[src/rtl/led_pattern_seq_if.sv]
// led_pattern_seq_if: mode/burst control in, LED enable and busy status out
interface led_pattern_seq_if;
    logic [1:0] mode;
    logic       burst_req;
    logic       data_out;
    logic       busy;
    modport master (output mode, burst_req, input data_out, busy);
    modport slave (input mode, burst_req, output data_out, busy);
endinterface

[src/rtl/led_pattern_seq.sv]
// led_pattern_seq: status LED on/off pattern (off, steady, slow/fast blink) with one-shot flash bursts
module led_pattern_seq #(
    parameter int TICK_DIV    = 100000,
    parameter int SLOW_HALF   = 500,
    parameter int FAST_HALF   = 100,
    parameter int FLASH_HALF  = 150,
    parameter int FLASH_COUNT = 3
) (
    input logic clk,
    input logic rst_n,
    led_pattern_seq_if.slave bus
);
    localparam int MAX_HALF = SLOW_HALF > FAST_HALF ? (SLOW_HALF > FLASH_HALF ? SLOW_HALF : FLASH_HALF)
                                                    : (FAST_HALF > FLASH_HALF ? FAST_HALF : FLASH_HALF);
    localparam int PW = $clog2(TICK_DIV);
    localparam int HW = $clog2(MAX_HALF) + 1;
    localparam int CW = $clog2(FLASH_COUNT) + 1;
    typedef enum logic [1:0] {PATTERN, BURST_ON, BURST_OFF} state_t;
    state_t        state;
    logic [PW-1:0] pre;
    logic [HW-1:0] ph;
    logic [HW-1:0] half;
    logic [CW-1:0] cnt;
    logic [1:0]    mode_q;
    logic          phase;
    logic          tick;
    logic          ph_end;
    always_comb begin
        tick   = pre == PW'(TICK_DIV - 1);
        half   = state != PATTERN ? HW'(FLASH_HALF) : bus.mode[0] ? HW'(FAST_HALF) : HW'(SLOW_HALF);
        ph_end = tick && ph == half - 1'b1;
    end
    always_ff @(posedge clk or negedge rst_n) begin
        if (!rst_n) begin
            state        <= PATTERN;
            pre          <= '0;
            ph           <= '0;
            cnt          <= '0;
            mode_q       <= 2'b00;
            phase        <= 1'b0;
            bus.data_out <= 1'b0;
            bus.busy     <= 1'b0;
        end else begin
            mode_q <= bus.mode;
            pre    <= tick ? '0 : pre + 1'b1;
            ph     <= ph_end ? '0 : tick ? ph + 1'b1 : ph;
            case (state)
                PATTERN:
                    if (bus.burst_req) begin
                        state        <= BURST_ON;
                        bus.busy     <= 1'b1;
                        bus.data_out <= 1'b1;
                        cnt          <= '0;
                        pre          <= '0;
                        ph           <= '0;
                    end else if (bus.mode != mode_q) begin
                        pre          <= '0;
                        ph           <= '0;
                        phase        <= 1'b1;
                        bus.data_out <= |bus.mode;
                    end else begin
                        phase        <= phase ^ ph_end;
                        bus.data_out <= bus.mode[1] ? phase ^ ph_end : bus.mode[0];
                    end
                BURST_ON:
                    if (ph_end) begin
                        state        <= BURST_OFF;
                        bus.data_out <= 1'b0;
                    end
                BURST_OFF:
                    if (ph_end && cnt == CW'(FLASH_COUNT - 1)) begin
                        // leaving the burst restarts the pattern exactly like a mode change
                        state        <= PATTERN;
                        bus.busy     <= 1'b0;
                        pre          <= '0;
                        ph           <= '0;
                        phase        <= 1'b1;
                        bus.data_out <= |bus.mode;
                    end else if (ph_end) begin
                        state        <= BURST_ON;
                        cnt          <= cnt + 1'b1;
                        bus.data_out <= 1'b1;
                    end
                default: state <= PATTERN;
            endcase
        end
    end
endmodule

[src/flat_wrapper.sv]
// flat-port wrapper written by rule: the top's interface ports become plain ports
module led_pattern_seq_flat 
#(
    parameter int TICK_DIV    = 100000,
    parameter int SLOW_HALF   = 500,
    parameter int FAST_HALF   = 100,
    parameter int FLASH_HALF  = 150,
    parameter int FLASH_COUNT = 3
)
  (clk, rst_n, bus_mode, bus_burst_req, bus_data_out, bus_busy);
  led_pattern_seq_if bus_i ();
  input logic clk;
  input logic rst_n;
  input wire logic [$bits(bus_i.mode)-1:0] bus_mode;
  input wire logic [$bits(bus_i.burst_req)-1:0] bus_burst_req;
  output wire logic [$bits(bus_i.data_out)-1:0] bus_data_out;
  output wire logic [$bits(bus_i.busy)-1:0] bus_busy;
  assign bus_i.mode = bus_mode;
  assign bus_i.burst_req = bus_burst_req;
  assign bus_data_out = bus_i.data_out;
  assign bus_busy = bus_i.busy;
  led_pattern_seq #(.TICK_DIV(TICK_DIV), .SLOW_HALF(SLOW_HALF), .FAST_HALF(FAST_HALF), .FLASH_HALF(FLASH_HALF), .FLASH_COUNT(FLASH_COUNT)) u_core (.clk(clk), .rst_n(rst_n), .bus(bus_i));
endmodule
[config.mk]
export PLATFORM = ihp-sg13g2
export DESIGN_NAME = led_pattern_seq_flat
export DESIGN_NICKNAME = d
export VERILOG_FILES = /design/src/rtl/led_pattern_seq_if.sv /design/src/rtl/led_pattern_seq.sv /design/src/flat_wrapper.sv
export SDC_FILE = /design/constraint.sdc
export NUM_CORES = 1
export LEC_CHECK = 0
export BUFFER_PORTS_ARGS = -buffer_cell sg13g2_buf_1
export CAP_MARGIN = 10
export CORE_MARGIN = 24
export CORE_UTILIZATION = 35
export DETAILED_ROUTE_END_ITERATION = 6
export HOLD_SLACK_MARGIN = 0.15
export PLACE_DENSITY = 0.53
export SYNTH_ARGS = -nofsm -noshare
export SYNTH_HDL_FRONTEND = slang
export SYNTH_SLANG_ARGS = --single-unit
[constraint.sdc]
create_clock -name clk -period 1.4 [get_ports clk]
set_input_delay 0.07 -clock clk [delete_from_list [all_inputs] [get_ports clk]]
set_output_delay 0.07 -clock clk [all_outputs]
set_load 0.05 [all_outputs]
==> impl_results.html, run 1 <==
<table>
<tr><th>Metric</th><th>Value</th></tr>
<tr><th colspan="2">Placement</th></tr>
<tr><td>Routability congestion estimate from global placement</td><td>0.467</td></tr>
<tr><td>Area after detailed placement</td><td>3880 µm²</td></tr>
<tr><td>Total of buffers placed on input and output ports</td><td>6</td></tr>
<tr><td>Cell total after placement</td><td>253</td></tr>
<tr><td>Worst Setup Slack post-DPL</td><td>0.00899 ns</td></tr>
<tr><td>Placed wire-length estimate after detailed placement</td><td>4.16 mm</td></tr>
<tr><th colspan="2">Timing</th></tr>
<tr><td>Tcrit/Tclk final</td><td>96.1%</td></tr>
<tr><td>Final setup vio count</td><td>0</td></tr>
<tr><td>Smallest hold slack</td><td>0.326 ns</td></tr>
<tr><td>Final worst clock skew</td><td>0.00523 ns</td></tr>
<tr><td>RSZ-0062 raised after global routing</td><td>yes</td></tr>
<tr><td>Worst Tran Pin Value</td><td>0.222 ns</td></tr>
<tr><td>Pins Over Slew Limit</td><td>0</td></tr>
<tr><td>Worst-case setup margin in the final layout</td><td>0.0547 ns</td></tr>
<tr><td>Slew HR</td><td>91.2%</td></tr>
<tr><td>Min Clock Period, post-route</td><td>1.35 ns</td></tr>
<tr><td>Highest achievable clock rate</td><td>0.743 GHz</td></tr>
<tr><td>Final count of hold timing violations</td><td>0</td></tr>
<tr><td>Max-fanout violation count</td><td>0</td></tr>
<tr><th colspan="2">Worst setup path</th></tr>
<tr><td>Stage delay of the slowest cell on the critical path</td><td>0.19 ns</td></tr>
<tr><td>Worst path arrival time</td><td>1.43 ns</td></tr>
<tr><td>Kind of critical path</td><td>flip-flop to flip-flop</td></tr>
<tr><td>Cell with the biggest individual delay on the critical path</td><td>sg13g2_and4_2</td></tr>
<tr><td>Startpoint of the most critical setup path</td><td>u_core.pre[3]</td></tr>
<tr><td>CP endpoint</td><td>u_core.bus.data_out</td></tr>
<tr><td>Startpoint of the lowest-slack register-to-register path</td><td>u_core.pre[3]</td></tr>
<tr><td>Type of element launching the critical path</td><td>flip-flop</td></tr>
<tr><td>Most used cell along the critical path</td><td>sg13g2_buf_2</td></tr>
<tr><td>Nature of the critical path endpoint</td><td>flip-flop</td></tr>
<tr><td>Number of cell instances on the worst register-to-register path</td><td>8</td></tr>
<tr><td>Critical Path, Cell by Cell</td><td>and4_2, nand4_1, buf_2, nor3_2, buf_2, a21oi_2, or3_1, a221oi_1</td></tr>
<tr><td>Critical Path Fanout Max</td><td>4</td></tr>
<tr><td>Worst Path Required</td><td>1.48 ns</td></tr>
<tr><td>Reg-to-reg slack, setup</td><td>0.05 ns</td></tr>
<tr><td>Terminus of the critical flop-to-flop path</td><td>u_core.bus.data_out</td></tr>
<tr><th colspan="2">Synth</th></tr>
<tr><td>Number of warning messages in the yosys log</td><td>1</td></tr>
<tr><td>Main combinational cell family by area after synthesis</td><td>simple AND/OR/NAND/NOR gates</td></tr>
<tr><td>Post-synthesis xor/xnor area fraction</td><td>11.1%</td></tr>
<tr><td>Main area contributors after synthesis</td><td>sg13g2_dfrbpq_1, sg13g2_nor2_1, sg13g2_xor2_1</td></tr>
<tr><td>Complex-gate fraction of the synthesized area</td><td>4.91%</td></tr>
<tr><td>Synthesized-area fraction occupied by and/or/nand/nor cells</td><td>27.6%</td></tr>
<tr><td>Syn Inst Count</td><td>208</td></tr>
<tr><td>Portion of netlist area occupied by mux cells</td><td>2.56%</td></tr>
<tr><td>Synth area leader</td><td>sg13g2_dfrbpq_1</td></tr>
<tr><td>Post-Synthesis Mean Instance Area</td><td>17.0 µm²</td></tr>
<tr><td>Total of flip-flops plus latches after synthesis</td><td>37</td></tr>
<tr><td>Post-synth top area share</td><td>51.1%</td></tr>
<tr><td>Mapped Area</td><td>3550 µm²</td></tr>
<tr><td>Post-synthesis sequential area ratio</td><td>51.1%</td></tr>
<tr><td>Post-synth cell types</td><td>31</td></tr>
<tr><td>Mapped Nets</td><td>213</td></tr>
<tr><th colspan="2">GRT</th></tr>
<tr><td>Vias in the first global route</td><td>1,622</td></tr>
<tr><td>Initial antenna violation count</td><td>0</td></tr>
<tr><td>Wire length of the first global-routing pass</td><td>8.94 mm</td></tr>
<tr><td>Global routing usage summed across all routing layers</td><td>3.66%</td></tr>
<tr><td>Largest net degree at the start of global routing</td><td>9</td></tr>
<tr><td>GRT Residual Overflow</td><td>0</td></tr>
<tr><th colspan="2">CTS</th></tr>
<tr><td>CTS root buffer</td><td>sg13g2_buf_4</td></tr>
<tr><td>Clock input transition at the sequential cells of the worst setup and hold paths</td><td>0.04 ns</td></tr>
<tr><td>Sink Count</td><td>37</td></tr>
<tr><td>TritonCTS Buffers</td><td>9</td></tr>
<tr><td>CTS tree</td><td>done</td></tr>
<tr><td>Worst skew pair latency</td><td>0.22 ns</td></tr>
<tr><td>Max Buffers Root-to-Sink</td><td>2</td></tr>
<tr><td>Deepest level of the CTS H-tree</td><td>3</td></tr>
<tr><th colspan="2">Power</th></tr>
<tr><td>Switching share of total power</td><td>17.5%</td></tr>
<tr><td>Peak supply drop</td><td>6.70 mV</td></tr>
<tr><td>Int Pwr</td><td>1960 µW</td></tr>
<tr><td>Share of power burned in registers</td><td>68.9%</td></tr>
<tr><td>Clock power share</td><td>19.9%</td></tr>
<tr><td>Leakage power summed over all cells</td><td>0.350 µW</td></tr>
<tr><td>Comb pwr share</td><td>11.2%</td></tr>
<tr><td>Power density of the placed cells</td><td>569 nW/µm²</td></tr>
<tr><td>Net switching component of the power</td><td>415 µW</td></tr>
<tr><th colspan="2">Detailed routing</th></tr>
<tr><td>First-pass iteration count of the detailed router</td><td>5</td></tr>
<tr><td>Highest metal layer with signal wires</td><td>Metal4</td></tr>
<tr><td>Ratio of routed vias to standard cells</td><td>5.74</td></tr>
<tr><td>Post-route Metal2 wirelength</td><td>2.84 mm</td></tr>
<tr><td>Final WL</td><td>5.47 mm</td></tr>
<tr><td>Vias post-DR</td><td>1,567</td></tr>
<tr><td>Remaining antenna violation count</td><td>0</td></tr>
<tr><td>DRC violations left</td><td>0</td></tr>
<tr><td>WL per Instance</td><td>20.0 µm</td></tr>
<tr><td>Number of DRC markers after the initial detailed-route iteration</td><td>62</td></tr>
<tr><td>Wire length on Metal4</td><td>98 µm</td></tr>
<tr><td>Total Metal3 wirelength after detailed routing</td><td>2.54 mm</td></tr>
<tr><th colspan="2">Cells and area</th></tr>
<tr><td>Filler Cells Inserted</td><td>577</td></tr>
<tr><td>Number of inserted diodes</td><td>0</td></tr>
<tr><td>Post-layout instance area</td><td>4170 µm²</td></tr>
<tr><td>Final-stage net count</td><td>277</td></tr>
<tr><td>Cell Count, Final, Fillers Out</td><td>273</td></tr>
<tr><td>Fraction of layout cells with a size suffix above 1</td><td>9.89%</td></tr>
<tr><td>Relative area change from synthesis to final layout</td><td>17.7%</td></tr>
<tr><th colspan="2">Die</th></tr>
<tr><td>Standard-cell rows</td><td>25</td></tr>
<tr><td>Core region area</td><td>9480 µm²</td></tr>
<tr><td>Y dimension of the die</td><td>149 µm</td></tr>
<tr><td>Die outline width</td><td>149 µm</td></tr>
<tr><td>I/O pins</td><td>7</td></tr>
<tr><td>Initial core utilization</td><td>37.4%</td></tr>
<tr><td>Die ar.</td><td>22,100 µm²</td></tr>
<tr><td>Tap Cells</td><td>0</td></tr>
<tr><th colspan="2">Status</th></tr>
<tr><td>Status</td><td>finished, final reports clean</td></tr>
<tr><th colspan="2">Job</th></tr>
<tr><td>Max-capacitance violation count</td><td>0</td></tr>
<tr><th colspan="2">Min path</th></tr>
<tr><td>Type of the worst min-delay path</td><td>flip-flop to flip-flop</td></tr>
<tr><td>Worst hold path stage count</td><td>1</td></tr>
</table>
[final cells by class]
type | count | area, µm² | area share (%)
clock buffer | 9 | 131 | 3.13
clock inverter | 3 | 16.3 | 0.391
inverter | 8 | 43.5 | 1.04
multi-input combinational | 157 | 1660 | 39.8
sequential | 37 | 1810 | 43.4
timing repair buffer | 59 | 508 | 12.2
[logic make-up after synthesis]
group | after synthesis
buffers and inverters | 14
AO/OA/AOI/OAI | 16
flip-flops | 37
XOR/XNOR | 27
AND/OR/NAND/NOR | 109
multiplexers | 5
[placed cells by master (no fill, tap or decap), types with 3 or more instances in the layout]
cell type	synthesis	final
sg13g2_buf_1	4	45
sg13g2_nor2_1	39	39
sg13g2_dfrbpq_1	37	37
sg13g2_nand2_1	16	16
sg13g2_xor2_1	14	14
sg13g2_xnor2_1	13	13
sg13g2_inv_1	8	11
sg13g2_nand4_1	11	11
sg13g2_buf_4	1	11
sg13g2_nand3_1	8	8
sg13g2_buf_2	1	7
sg13g2_o21ai_1	6	6
sg13g2_nor2b_1	6	6
sg13g2_nor3_1	6	5
sg13g2_mux2_1	5	5
sg13g2_a21o_1	4	4
sg13g2_dlygate4sd3_1	0	4
sg13g2_and2_1	3	3
sg13g2_or2_1	4	3
sg13g2_nand2b_1	3	3
sg13g2_and4_1	3	3
[repair_timing]
action	in CTS	in global routing
setup buffers	0	4
endpoints found under the hold margin	5	0
hold buffers	4	0
pin swaps	0	14
gates resized for setup	0	11
setup endpoints to repair	1	16
[cell usage after synthesis]
library cell	n
sg13g2_nor2_1	39
sg13g2_xnor2_1	13
sg13g2_dfrbpq_1	37
sg13g2_a221oi_1	2
sg13g2_and4_2	1
sg13g2_and4_1	3
sg13g2_or2_1	4
sg13g2_and2_1	3
sg13g2_nor4_2	1
sg13g2_nor3_2	1
sg13g2_xor2_1	14
sg13g2_a21o_1	4
sg13g2_nand2b_1	3
sg13g2_nor4_1	1
sg13g2_and3_1	2
sg13g2_nand3b_1	1
sg13g2_nand2_1	16
sg13g2_inv_1	8
sg13g2_nor3_1	6
sg13g2_or4_1	2
sg13g2_buf_2	1
sg13g2_mux2_1	5
sg13g2_nand3_1	8
sg13g2_buf_4	1
sg13g2_nand4_1	11
sg13g2_o21ai_1	6
sg13g2_a21oi_1	2
sg13g2_buf_1	4
sg13g2_a22oi_1	2
sg13g2_or3_1	1
sg13g2_nor2b_1	6
[power groups by stage]
| stage | clock network [µW] | logic (µW) | registers [µW] |
|---|---|---|---|
| 2_1_floorplan | 0 | 130 | 1670 |
| 3_3_place_gp | 0 | 257 | 1650 |
| 3_5_place_dp | 0 | 261 | 1650 |
| 4_1_cts | 498 | 269 | 1630 |
| 5_1_grt | 537 | 299 | 1650 |
| 6_report | 473 | 266 | 1640 |
[metal layers]
metal | vias up | track usage (%)
Metal3 | 13 | 6.29
Metal4 | 0 | 0
Metal5 | - | 0
Metal2 | 682 | 8.57
Metal1 | 872 | -
[through the flow]
stage,utilization [%],setup TNS [ns],total power [µW]
floorplan,-,-0.0144,1800
CTS,43.2,-0.00242,2400
global placement,40.9,0,1910
finish,44.0,0,2380
global route,44.0,-0.224,2480
detailed placement,40.9,0,1910
[state kept, by name (all words and copies together), names as in the netlist]
| signal | cells |
|---|---|
| u_core.pre | 17 |
| u_core.ph | 10 |
| u_core.cnt | 3 |
| u_core.mode_q | 2 |
| u_core.state | 2 |
| u_core.bus.busy | 1 |
| u_core.bus.data_out | 1 |
| u_core.phase | 1 |
[worst min path at each step]
stage,startpoint,endpoint,slack (ns)
floorplan,bus_mode[0],u_core.mode_q[0],0.10
global placement,bus_mode[1],u_core.mode_q[1],0.21
detailed placement,bus_mode[1],u_core.mode_q[1],0.21
CTS,u_core.bus.busy,u_core.bus.busy,0.32
global route,u_core.bus.busy,u_core.bus.busy,0.34
finish,u_core.bus.busy,u_core.bus.busy,0.33
[worst max-delay path: cells and delay by family (launching register included)]
kind | cells | cell delay [ns]
flip-flops | 1 | 0.18
AND/OR/NAND/NOR | 4 | 0.58
buffers and inverters | 2 | 0.25
AO/OA/AOI/OAI | 2 | 0.20
No activity file was read; power rests on OpenSTA's default activity.
==> run 2, diff against run 1 <==
Settings changed: ABC_AREA set to 1.
==> run 2 against run 1 <==
Compared with the run above:
- via count up 16%
- clock power up 4%
- count of clock-buffer cells in the layout unchanged
- critical path type unchanged
- clock skew up 0.0019 ns
- worst setup slack worse by 0.052 ns
- sequential share of layout area down 1.5 points
- synthesized cell count up 23%
- fmax down 3.7%
- worst hold slack worse by 0.16 ns
- core utilization down 0.17 points
==> impl_results.html, run 2 <==
<table>
<tr><th>Metric</th><th>Value</th></tr>
<tr><th colspan="2">Synth</th></tr>
<tr><td>Count leader, synth</td><td>sg13g2_nor2_1</td></tr>
<tr><td>Post-Synthesis Mean Instance Area</td><td>13.9 µm²</td></tr>
<tr><td>Main area contributors after synthesis</td><td>sg13g2_dfrbpq_1, sg13g2_nor2_1, sg13g2_nor3_1</td></tr>
<tr><td>Post-synth top area share</td><td>50.8%</td></tr>
<tr><td>Post-synthesis sequential area ratio</td><td>50.8%</td></tr>
<tr><td>Ys flop type</td><td>sg13g2_dfrbpq_1</td></tr>
<tr><td>Mapped Nets</td><td>261</td></tr>
<tr><td>Synth area leader</td><td>sg13g2_dfrbpq_1</td></tr>
<tr><td>Syn Inst Count</td><td>256</td></tr>
<tr><td>Mapped Area</td><td>3570 µm²</td></tr>
<tr><td>Post-synth cell types</td><td>20</td></tr>
<tr><td>Synth cell count leaders</td><td>sg13g2_nor2_1, sg13g2_inv_1, sg13g2_dfrbpq_1</td></tr>
<tr><td>Total of flip-flops plus latches after synthesis</td><td>37</td></tr>
<tr><td>Number of warning messages in the yosys log</td><td>1</td></tr>
<tr><th colspan="2">Detailed routing</th></tr>
<tr><td>Remaining antenna violation count</td><td>0</td></tr>
<tr><td>Vias post-DR</td><td>1,820</td></tr>
<tr><td>Number of DRC markers after the initial detailed-route iteration</td><td>96</td></tr>
<tr><td>First-pass iteration count of the detailed router</td><td>4</td></tr>
<tr><td>Ratio of routed vias to standard cells</td><td>5.62</td></tr>
<tr><td>Final WL</td><td>6.40 mm</td></tr>
<tr><td>DRC violations left</td><td>0</td></tr>
<tr><td>WL per Instance</td><td>19.8 µm</td></tr>
<tr><th colspan="2">Cells and area</th></tr>
<tr><td>Cell Count, Final, Fillers Out</td><td>324</td></tr>
<tr><td>Area of all sequential standard cells</td><td>1820 µm²</td></tr>
<tr><td>Number of inserted diodes</td><td>0</td></tr>
<tr><td>Max FFs per register</td><td>17</td></tr>
<tr><td>Register ranked first by flip-flop count</td><td>u_core.pre</td></tr>
<tr><td>Commonest cells after routing, fill and taps aside</td><td>sg13g2_inv_1, sg13g2_buf_1, sg13g2_nor2_1, sg13g2_dfrbpq_1, sg13g2_nand2_1</td></tr>
<tr><td>Final-stage net count</td><td>328</td></tr>
<tr><td>Fraction of layout cells with a size suffix above 1</td><td>20.7%</td></tr>
<tr><td>Leading cell type in the layout, fill and taps excluded</td><td>sg13g2_inv_1</td></tr>
<tr><td>Relative area change from synthesis to final layout</td><td>21.8%</td></tr>
<tr><td>Filler Cells Inserted</td><td>645</td></tr>
<tr><td>Multi-input gate area in the final layout</td><td>1650 µm²</td></tr>
<tr><td>Registers with the most flip-flops</td><td>u_core.pre: 17 flops, u_core.ph: 10 flops, u_core.cnt: 3 flops</td></tr>
<tr><th colspan="2">Timing</th></tr>
<tr><td>RSZ-0062 raised after global routing</td><td>yes</td></tr>
<tr><td>Min Clock Period, post-route</td><td>1.40 ns</td></tr>
<tr><td>Final worst clock skew</td><td>0.00711 ns</td></tr>
<tr><td>Highest achievable clock rate</td><td>0.716 GHz</td></tr>
<tr><td>Worst Tran Pin Value</td><td>0.225 ns</td></tr>
<tr><td>Pins Over Slew Limit</td><td>0</td></tr>
<tr><td>Max-fanout violation count</td><td>0</td></tr>
<tr><td>Final count of hold timing violations</td><td>0</td></tr>
<tr><td>Smallest hold slack</td><td>0.162 ns</td></tr>
<tr><td>Final setup vio count</td><td>0</td></tr>
<tr><td>Slew HR</td><td>91.0%</td></tr>
<tr><td>Total negative slack for setup checks</td><td>0 ns</td></tr>
<tr><td>Tcrit/Tclk final</td><td>99.8%</td></tr>
<tr><th colspan="2">Worst setup path</th></tr>
<tr><td>Type of element launching the critical path</td><td>flip-flop</td></tr>
<tr><td>Nature of the critical path endpoint</td><td>flip-flop</td></tr>
<tr><td>Worst Path Required</td><td>1.51 ns</td></tr>
<tr><td>Kind of critical path</td><td>flip-flop to flip-flop</td></tr>
<tr><td>Critical Path Fanout Max</td><td>3</td></tr>
<tr><td>Worst path arrival time</td><td>1.51 ns</td></tr>
<tr><th colspan="2">CTS</th></tr>
<tr><td>Max Buffers Root-to-Sink</td><td>2</td></tr>
<tr><td>CTS tree</td><td>done</td></tr>
<tr><td>Sink Count</td><td>37</td></tr>
<tr><td>CTS root buffer</td><td>sg13g2_buf_4</td></tr>
<tr><td>Clock input transition at the sequential cells of the worst setup and hold paths</td><td>0.04 ns</td></tr>
<tr><td>TritonCTS Buffers</td><td>9</td></tr>
<tr><td>Worst skew pair latency</td><td>0.23 ns</td></tr>
<tr><td>Deepest level of the CTS H-tree</td><td>3</td></tr>
<tr><th colspan="2">GRT</th></tr>
<tr><td>GRT Residual Overflow</td><td>0</td></tr>
<tr><td>Wire length of the first global-routing pass</td><td>10.6 mm</td></tr>
<tr><td>Global routing usage summed across all routing layers</td><td>4.30%</td></tr>
<tr><td>Largest net degree at the start of global routing</td><td>9</td></tr>
<tr><td>Vias in the first global route</td><td>1,877</td></tr>
<tr><td>Initial antenna violation count</td><td>0</td></tr>
<tr><th colspan="2">Job</th></tr>
<tr><td>Max-capacitance violation count</td><td>0</td></tr>
<tr><th colspan="2">Die</th></tr>
<tr><td>Die outline width</td><td>149 µm</td></tr>
<tr><td>Core region area</td><td>9910 µm²</td></tr>
<tr><td>Initial core utilization</td><td>36.0%</td></tr>
<tr><td>Tap Cells</td><td>0</td></tr>
<tr><td>Y dimension of the die</td><td>149 µm</td></tr>
<tr><td>Die ar.</td><td>22,200 µm²</td></tr>
<tr><td>Standard-cell rows</td><td>26</td></tr>
<tr><td>I/O pins</td><td>7</td></tr>
<tr><th colspan="2">Min path</th></tr>
<tr><td>Type of the worst min-delay path</td><td>input port to async pin</td></tr>
<tr><th colspan="2">Power</th></tr>
<tr><td>Peak supply drop</td><td>7.09 mV</td></tr>
<tr><td>Leakage power summed over all cells</td><td>0.357 µW</td></tr>
<tr><td>Power density of the placed cells</td><td>628 nW/µm²</td></tr>
<tr><th colspan="2">Placement</th></tr>
<tr><td>Routability congestion estimate from global placement</td><td>0.469</td></tr>
<tr><td>Total of buffers placed on input and output ports</td><td>6</td></tr>
<tr><td>Placed wire-length estimate after detailed placement</td><td>4.75 mm</td></tr>
<tr><td>Cell total after placement</td><td>296</td></tr>
<tr><th colspan="2">Status</th></tr>
<tr><td>Status</td><td>finished, final reports clean</td></tr>
</table>
-- run 2: cell count changes after synthesis, sizes merged, moves of 5 or more --
cell / previous run / this run
buf: 6 / 1
nand2: 16 / 35
xnor2: 13 / 0
inv: 8 / 44
mux2: 5 / 0
nor2: 39 / 48
xor2: 14 / 2
a21oi: 2 / 10
o21ai: 6 / 12
nor3: 7 / 33
-- run 2: repair_timing --
| action | in CTS | in global routing |
|---|---|---|
| setup buffers | 3 | 12 |
| pin swaps | 3 | 18 |
| hold buffers | 3 | 0 |
| gates cloned | 0 | 0 |
| hold endpoints to repair | 4 | 0 |
| gates resized for setup | 5 | 45 |
| endpoints found under the setup margin | 7 | 28 |
-- run 2: where the power goes --
group	switching (µW)	internal, µW	total [µW]
sequential	47.1	1580	1630
combinational	381	230	611
clock	250	242	492
total	678	2050	2730
-- run 2: routing by layer --
layer	up-vias	routed length [µm]	track usage, %
Metal1	995	-	-
Metal2	799	3540	11.0
Metal3	26	2720	6.68
Metal4	0	149	0
Metal5	-	0	0
-- run 2: final cells by class --
class	instances	share of cell area, %
Timing Repair Buffer	57	11.0
Sequential cell	37	41.9
Inverter	44	5.76
Clock buffer	9	3.01
Multi-Input combinational cell	174	37.9
Clock inverter	3	0.376
-- run 2: cells by family (layout without fill, tap and decap cells) --
family,count (synthesis),after routing,synth area share (%)
and+or+nand+nor,148,148,35.2
buffers and inverters,45,113,6.92
DFF,37,37,50.8
xor gates and xnor gates,2,2,0.814
AOI/OAI and AO/OA,24,24,6.26
-- run 2: worst max-delay path, stage by stage (launching register included) --
cell and delay, ns:
sg13g2_dfrbpq_2 0.19, sg13g2_nand2_2 0.06, sg13g2_nor3_2 0.11, sg13g2_buf_2 0.11, sg13g2_inv_4 0.03, sg13g2_nor3_2 0.08, sg13g2_nand4_1 0.12, sg13g2_buf_2 0.11
sg13g2_nor3_2 0.11, sg13g2_buf_2 0.12, sg13g2_nand4_1 0.11, sg13g2_nand2_1 0.06, sg13g2_a21oi_1 0.07
-- run 2: path summary, 6_finish.rpt --
check                               startpoint                  end  slack [ns]  depth (start not counted)
min in group clk                   bus_mode[0]  u_core.bus.data_out        0.21                          5
max reg2reg                      u_core.pre[1]         u_core.ph[9]       0.003                         12
max in group asynchronous                rst_n       u_core.pre[15]        0.94                          2
min                                      rst_n  u_core.bus.data_out        0.16                          1
min reg2reg                u_core.bus.data_out  u_core.bus.data_out        0.30                          2
max                              u_core.pre[1]         u_core.ph[9]       0.003                         12
-- run 2: stage by stage --
step | utilization (%) | worst slack, ns | power (µW) | area, µm²
after floorplan | - | 0.0674 | 1970 | 3570
after global placement | 38.9 | 0.0344 | 2160 | 3860
after detailed placement | 38.9 | -0.0689 | 2160 | 3860
after CTS | 41.3 | -0.0246 | 2670 | 4090
after global routing | 43.8 | -0.123 | 2880 | 4340
final | 43.8 | 0.00288 | 2730 | 4340
==> run 3, diff against run 2 <==
==> constraint.sdc (replaced) <==
create_clock -name clk -period 1.4 [get_ports clk]
set_input_delay 0.21 -clock clk [delete_from_list [all_inputs] [get_ports clk]]
set_output_delay 0.21 -clock clk [all_outputs]
set_load 0.05 [all_outputs]
==> run 3 against run 2 <==
Compared with the run above:
- the flow now finishes with violations (negative setup slack)
- routed wire length is 4.7% lower
- critical path depth is 3 lower
- first-iteration DRC count is 29% lower
- worst setup slack worse by 0.017 ns
- fmax is 1.2% lower
- power is 0.30% higher
- sequential cell count stayed put
- count of clock-buffer cells in the layout stayed put
- largest power group unchanged
- cell area is 0.63% lower
- cell count is 1.9% higher
- via count is 0.16% lower
==> impl_results.html, run 3 (synthesis results as in run 2) <==
<table>
<tr><th>Metric</th><th>Value</th></tr>
<tr><th colspan="2">Detailed routing</th></tr>
<tr><td>First-pass iteration count of the detailed router</td><td>4</td></tr>
<tr><td>Remaining antenna violation count</td><td>0</td></tr>
<tr><td>Number of DRC markers after the initial detailed-route iteration</td><td>68</td></tr>
<tr><td>Final WL</td><td>6.10 mm</td></tr>
<tr><td>Ratio of routed vias to standard cells</td><td>5.51</td></tr>
<tr><td>DRC violations left</td><td>0</td></tr>
<tr><td>WL per Instance</td><td>18.5 µm</td></tr>
<tr><td>Vias post-DR</td><td>1,817</td></tr>
<tr><th colspan="2">Timing</th></tr>
<tr><td>Min Clock Period, post-route</td><td>1.41 ns</td></tr>
<tr><td>Final count of hold timing violations</td><td>0</td></tr>
<tr><td>Max-fanout violation count</td><td>0</td></tr>
<tr><td>Highest achievable clock rate</td><td>0.707 GHz</td></tr>
<tr><td>Final worst clock skew</td><td>0.00478 ns</td></tr>
<tr><td>Slew HR</td><td>90.2%</td></tr>
<tr><td>Worst Tran Pin Value</td><td>0.246 ns</td></tr>
<tr><td>Tcrit/Tclk final</td><td>101%</td></tr>
<tr><td>Pins Over Slew Limit</td><td>0</td></tr>
<tr><td>Worst-case setup margin in the final layout</td><td>-0.0139 ns</td></tr>
<tr><td>RSZ-0062 raised after global routing</td><td>yes</td></tr>
<tr><td>Final setup vio count</td><td>1</td></tr>
<tr><td>Total negative slack for setup checks</td><td>-0.0139 ns</td></tr>
<tr><th colspan="2">GRT</th></tr>
<tr><td>Global routing usage summed across all routing layers</td><td>4.02%</td></tr>
<tr><td>Largest net degree at the start of global routing</td><td>9</td></tr>
<tr><td>GRT Residual Overflow</td><td>0</td></tr>
<tr><td>Vias in the first global route</td><td>1,864</td></tr>
<tr><td>Initial antenna violation count</td><td>0</td></tr>
<tr><td>Wire length of the first global-routing pass</td><td>10.1 mm</td></tr>
<tr><th colspan="2">Cells and area</th></tr>
<tr><td>Number of inserted diodes</td><td>0</td></tr>
<tr><td>Fraction of layout cells with a size suffix above 1</td><td>16.7%</td></tr>
<tr><td>Registers with the most flip-flops</td><td>u_core.pre: 17 flops, u_core.ph: 10 flops, u_core.cnt: 3 flops</td></tr>
<tr><td>Final-stage net count</td><td>334</td></tr>
<tr><td>Post-layout instance area</td><td>4320 µm²</td></tr>
<tr><td>Relative area change from synthesis to final layout</td><td>21.1%</td></tr>
<tr><td>Max FFs per register</td><td>17</td></tr>
<tr><td>Register ranked first by flip-flop count</td><td>u_core.pre</td></tr>
<tr><td>Commonest cells after routing, fill and taps aside</td><td>sg13g2_buf_1, sg13g2_inv_1, sg13g2_nor2_1, sg13g2_dfrbpq_1, sg13g2_nand2_1</td></tr>
<tr><td>Leading cell type in the layout, fill and taps excluded</td><td>sg13g2_buf_1</td></tr>
<tr><th colspan="2">Die</th></tr>
<tr><td>Initial core utilization</td><td>36.0%</td></tr>
<tr><td>Y dimension of the die</td><td>149 µm</td></tr>
<tr><td>Die ar.</td><td>22,200 µm²</td></tr>
<tr><td>Die outline width</td><td>149 µm</td></tr>
<tr><td>Core region area</td><td>9910 µm²</td></tr>
<tr><td>I/O pins</td><td>7</td></tr>
<tr><td>Tap Cells</td><td>0</td></tr>
<tr><td>Standard-cell rows</td><td>26</td></tr>
<tr><th colspan="2">CTS</th></tr>
<tr><td>Worst skew pair latency</td><td>0.23 ns</td></tr>
<tr><td>Deepest level of the CTS H-tree</td><td>3</td></tr>
<tr><td>CTS tree</td><td>done</td></tr>
<tr><td>TritonCTS Buffers</td><td>9</td></tr>
<tr><td>CTS root buffer</td><td>sg13g2_buf_4</td></tr>
<tr><td>Max Buffers Root-to-Sink</td><td>2</td></tr>
<tr><td>Sink Count</td><td>37</td></tr>
<tr><td>Clock input transition at the sequential cells of the worst setup and hold paths</td><td>0.04 ns</td></tr>
<tr><th colspan="2">Power</th></tr>
<tr><td>Clock power share</td><td>17.9%</td></tr>
<tr><td>Switching share of total power</td><td>25.0%</td></tr>
<tr><td>Leakage power summed over all cells</td><td>0.357 µW</td></tr>
<tr><td>Comb pwr share</td><td>22.4%</td></tr>
<tr><td>Int Pwr</td><td>2050 µW</td></tr>
<tr><td>Share of power burned in registers</td><td>59.7%</td></tr>
<tr><td>Power density of the placed cells</td><td>634 nW/µm²</td></tr>
<tr><td>Peak supply drop</td><td>3.86 mV</td></tr>
<tr><td>Net switching component of the power</td><td>684 µW</td></tr>
<tr><th colspan="2">Placement</th></tr>
<tr><td>Placed wire-length estimate after detailed placement</td><td>4.53 mm</td></tr>
<tr><td>Total of buffers placed on input and output ports</td><td>6</td></tr>
<tr><td>Routability congestion estimate from global placement</td><td>0.469</td></tr>
<tr><td>Area after detailed placement</td><td>3910 µm²</td></tr>
<tr><th colspan="2">Worst setup path</th></tr>
<tr><td>Critical Path, Cell by Cell</td><td>nand2_2, nor3_2, buf_2, nand4_1, nor3_2, nand4_1, nor3_2, nand3_1, a21oi_1</td></tr>
<tr><td>Cell with the biggest individual delay on the critical path</td><td>sg13g2_nor3_2</td></tr>
<tr><td>Worst Path Required</td><td>1.51 ns</td></tr>
<tr><td>Top delay family on crit path</td><td>simple AND/OR/NAND/NOR gates</td></tr>
<tr><td>Worst path buffer plus inverter count</td><td>1</td></tr>
<tr><td>Critical Path Fanout Max</td><td>4</td></tr>
<tr><td>Worst path arrival time</td><td>1.52 ns</td></tr>
<tr><td>Nature of the critical path endpoint</td><td>flip-flop</td></tr>
<tr><td>Stage delay of the slowest cell on the critical path</td><td>0.20 ns</td></tr>
<tr><td>Kind of critical path</td><td>flip-flop to flip-flop</td></tr>
<tr><td>Type of element launching the critical path</td><td>flip-flop</td></tr>
<tr><td>Most used cell along the critical path</td><td>sg13g2_nor3_2</td></tr>
<tr><th colspan="2">Min path</th></tr>
<tr><td>Type of the worst min-delay path</td><td>input port to flip-flop</td></tr>
<tr><th colspan="2">Status</th></tr>
<tr><td>Violations in the final reports</td><td>negative setup slack</td></tr>
<tr><td>Status</td><td>finished with violations</td></tr>
<tr><th colspan="2">Job</th></tr>
<tr><td>Max-capacitance violation count</td><td>0</td></tr>
</table>
## run 3: cell types whose count changed in the layout (fill, tap and decap cells not counted), sizes merged
cell | previous run | this run
buf | 63 | 71
dlygate4sd3 | 3 | 1
## run 3: layer usage
metal / wire length [µm] / GRT usage (%) / share of wire, % / vias up
Metal1: - / - / - / 1008
Metal2: 3360 / 10.5 / 55 / 780
Metal3: 2540 / 6.05 / 42 / 29
Metal4: 193 / 0 / 3.2 / 0
Metal5: 0 / 0 / 0 / -
## run 3: layout make-up
cell class,count,area [µm²]
sequential,37,1820
multi-input combinational,174,1610
fill,646,5590
clock inverter,3,16.3
timing repair buffer,63,495
clock buffer,9,131
inverter,44,247
## run 3: worst paths after layout
kind	startpoint	to	slack (ns)	depth (start not counted)
worst min-delay path	bus_mode[0]	u_core.mode_q[0]	0.20	2
worst max register to register	u_core.pre[0]	u_core.pre[16]	-0.01	9
worst min register to register	u_core.bus.data_out	u_core.bus.data_out	0.30	2
worst max-delay path	u_core.pre[0]	u_core.pre[16]	-0.01	9
max in group asynchronous	rst_n	u_core.pre[7]	0.79	3
min in group asynchronous	rst_n	u_core.state[1]	0.32	1
## run 3: through the flow
step | hold slack [ns] | power [µW] | setup WS, ns | std cells | utilization [%]
after floorplan | 0.242 | 1970 | 0.0674 | 256 | -
after global placement | 0.291 | 2180 | -0.0272 | 301 | 39.5
after detailed placement | 0.290 | 2170 | -0.0281 | 301 | 39.5
after CTS | 0.196 | 2660 | -0.00208 | 316 | 41.4
after global routing | 0.201 | 2900 | -0.160 | 330 | 43.6
final | 0.197 | 2740 | -0.0139 | 330 | 43.6
## run 3: power groups by stage
stage / Sequential, µW / Combinational, µW / Clock (µW)
after floorplan: 1650 / 318 / 0
after CTS: 1620 / 533 / 510
after detailed placement: 1640 / 527 / 0
final: 1630 / 613 / 490
after global routing: 1640 / 696 / 557
after global placement: 1640 / 539 / 0
## run 3: timing repair
item	in CTS	in global routing
pin swaps	2	18
resized for setup	2	34
gates cloned	0	0
hold endpoints to repair	1	0
setup endpoints to repair	3	28
hold buffers	1	0
setup buffers	2	15
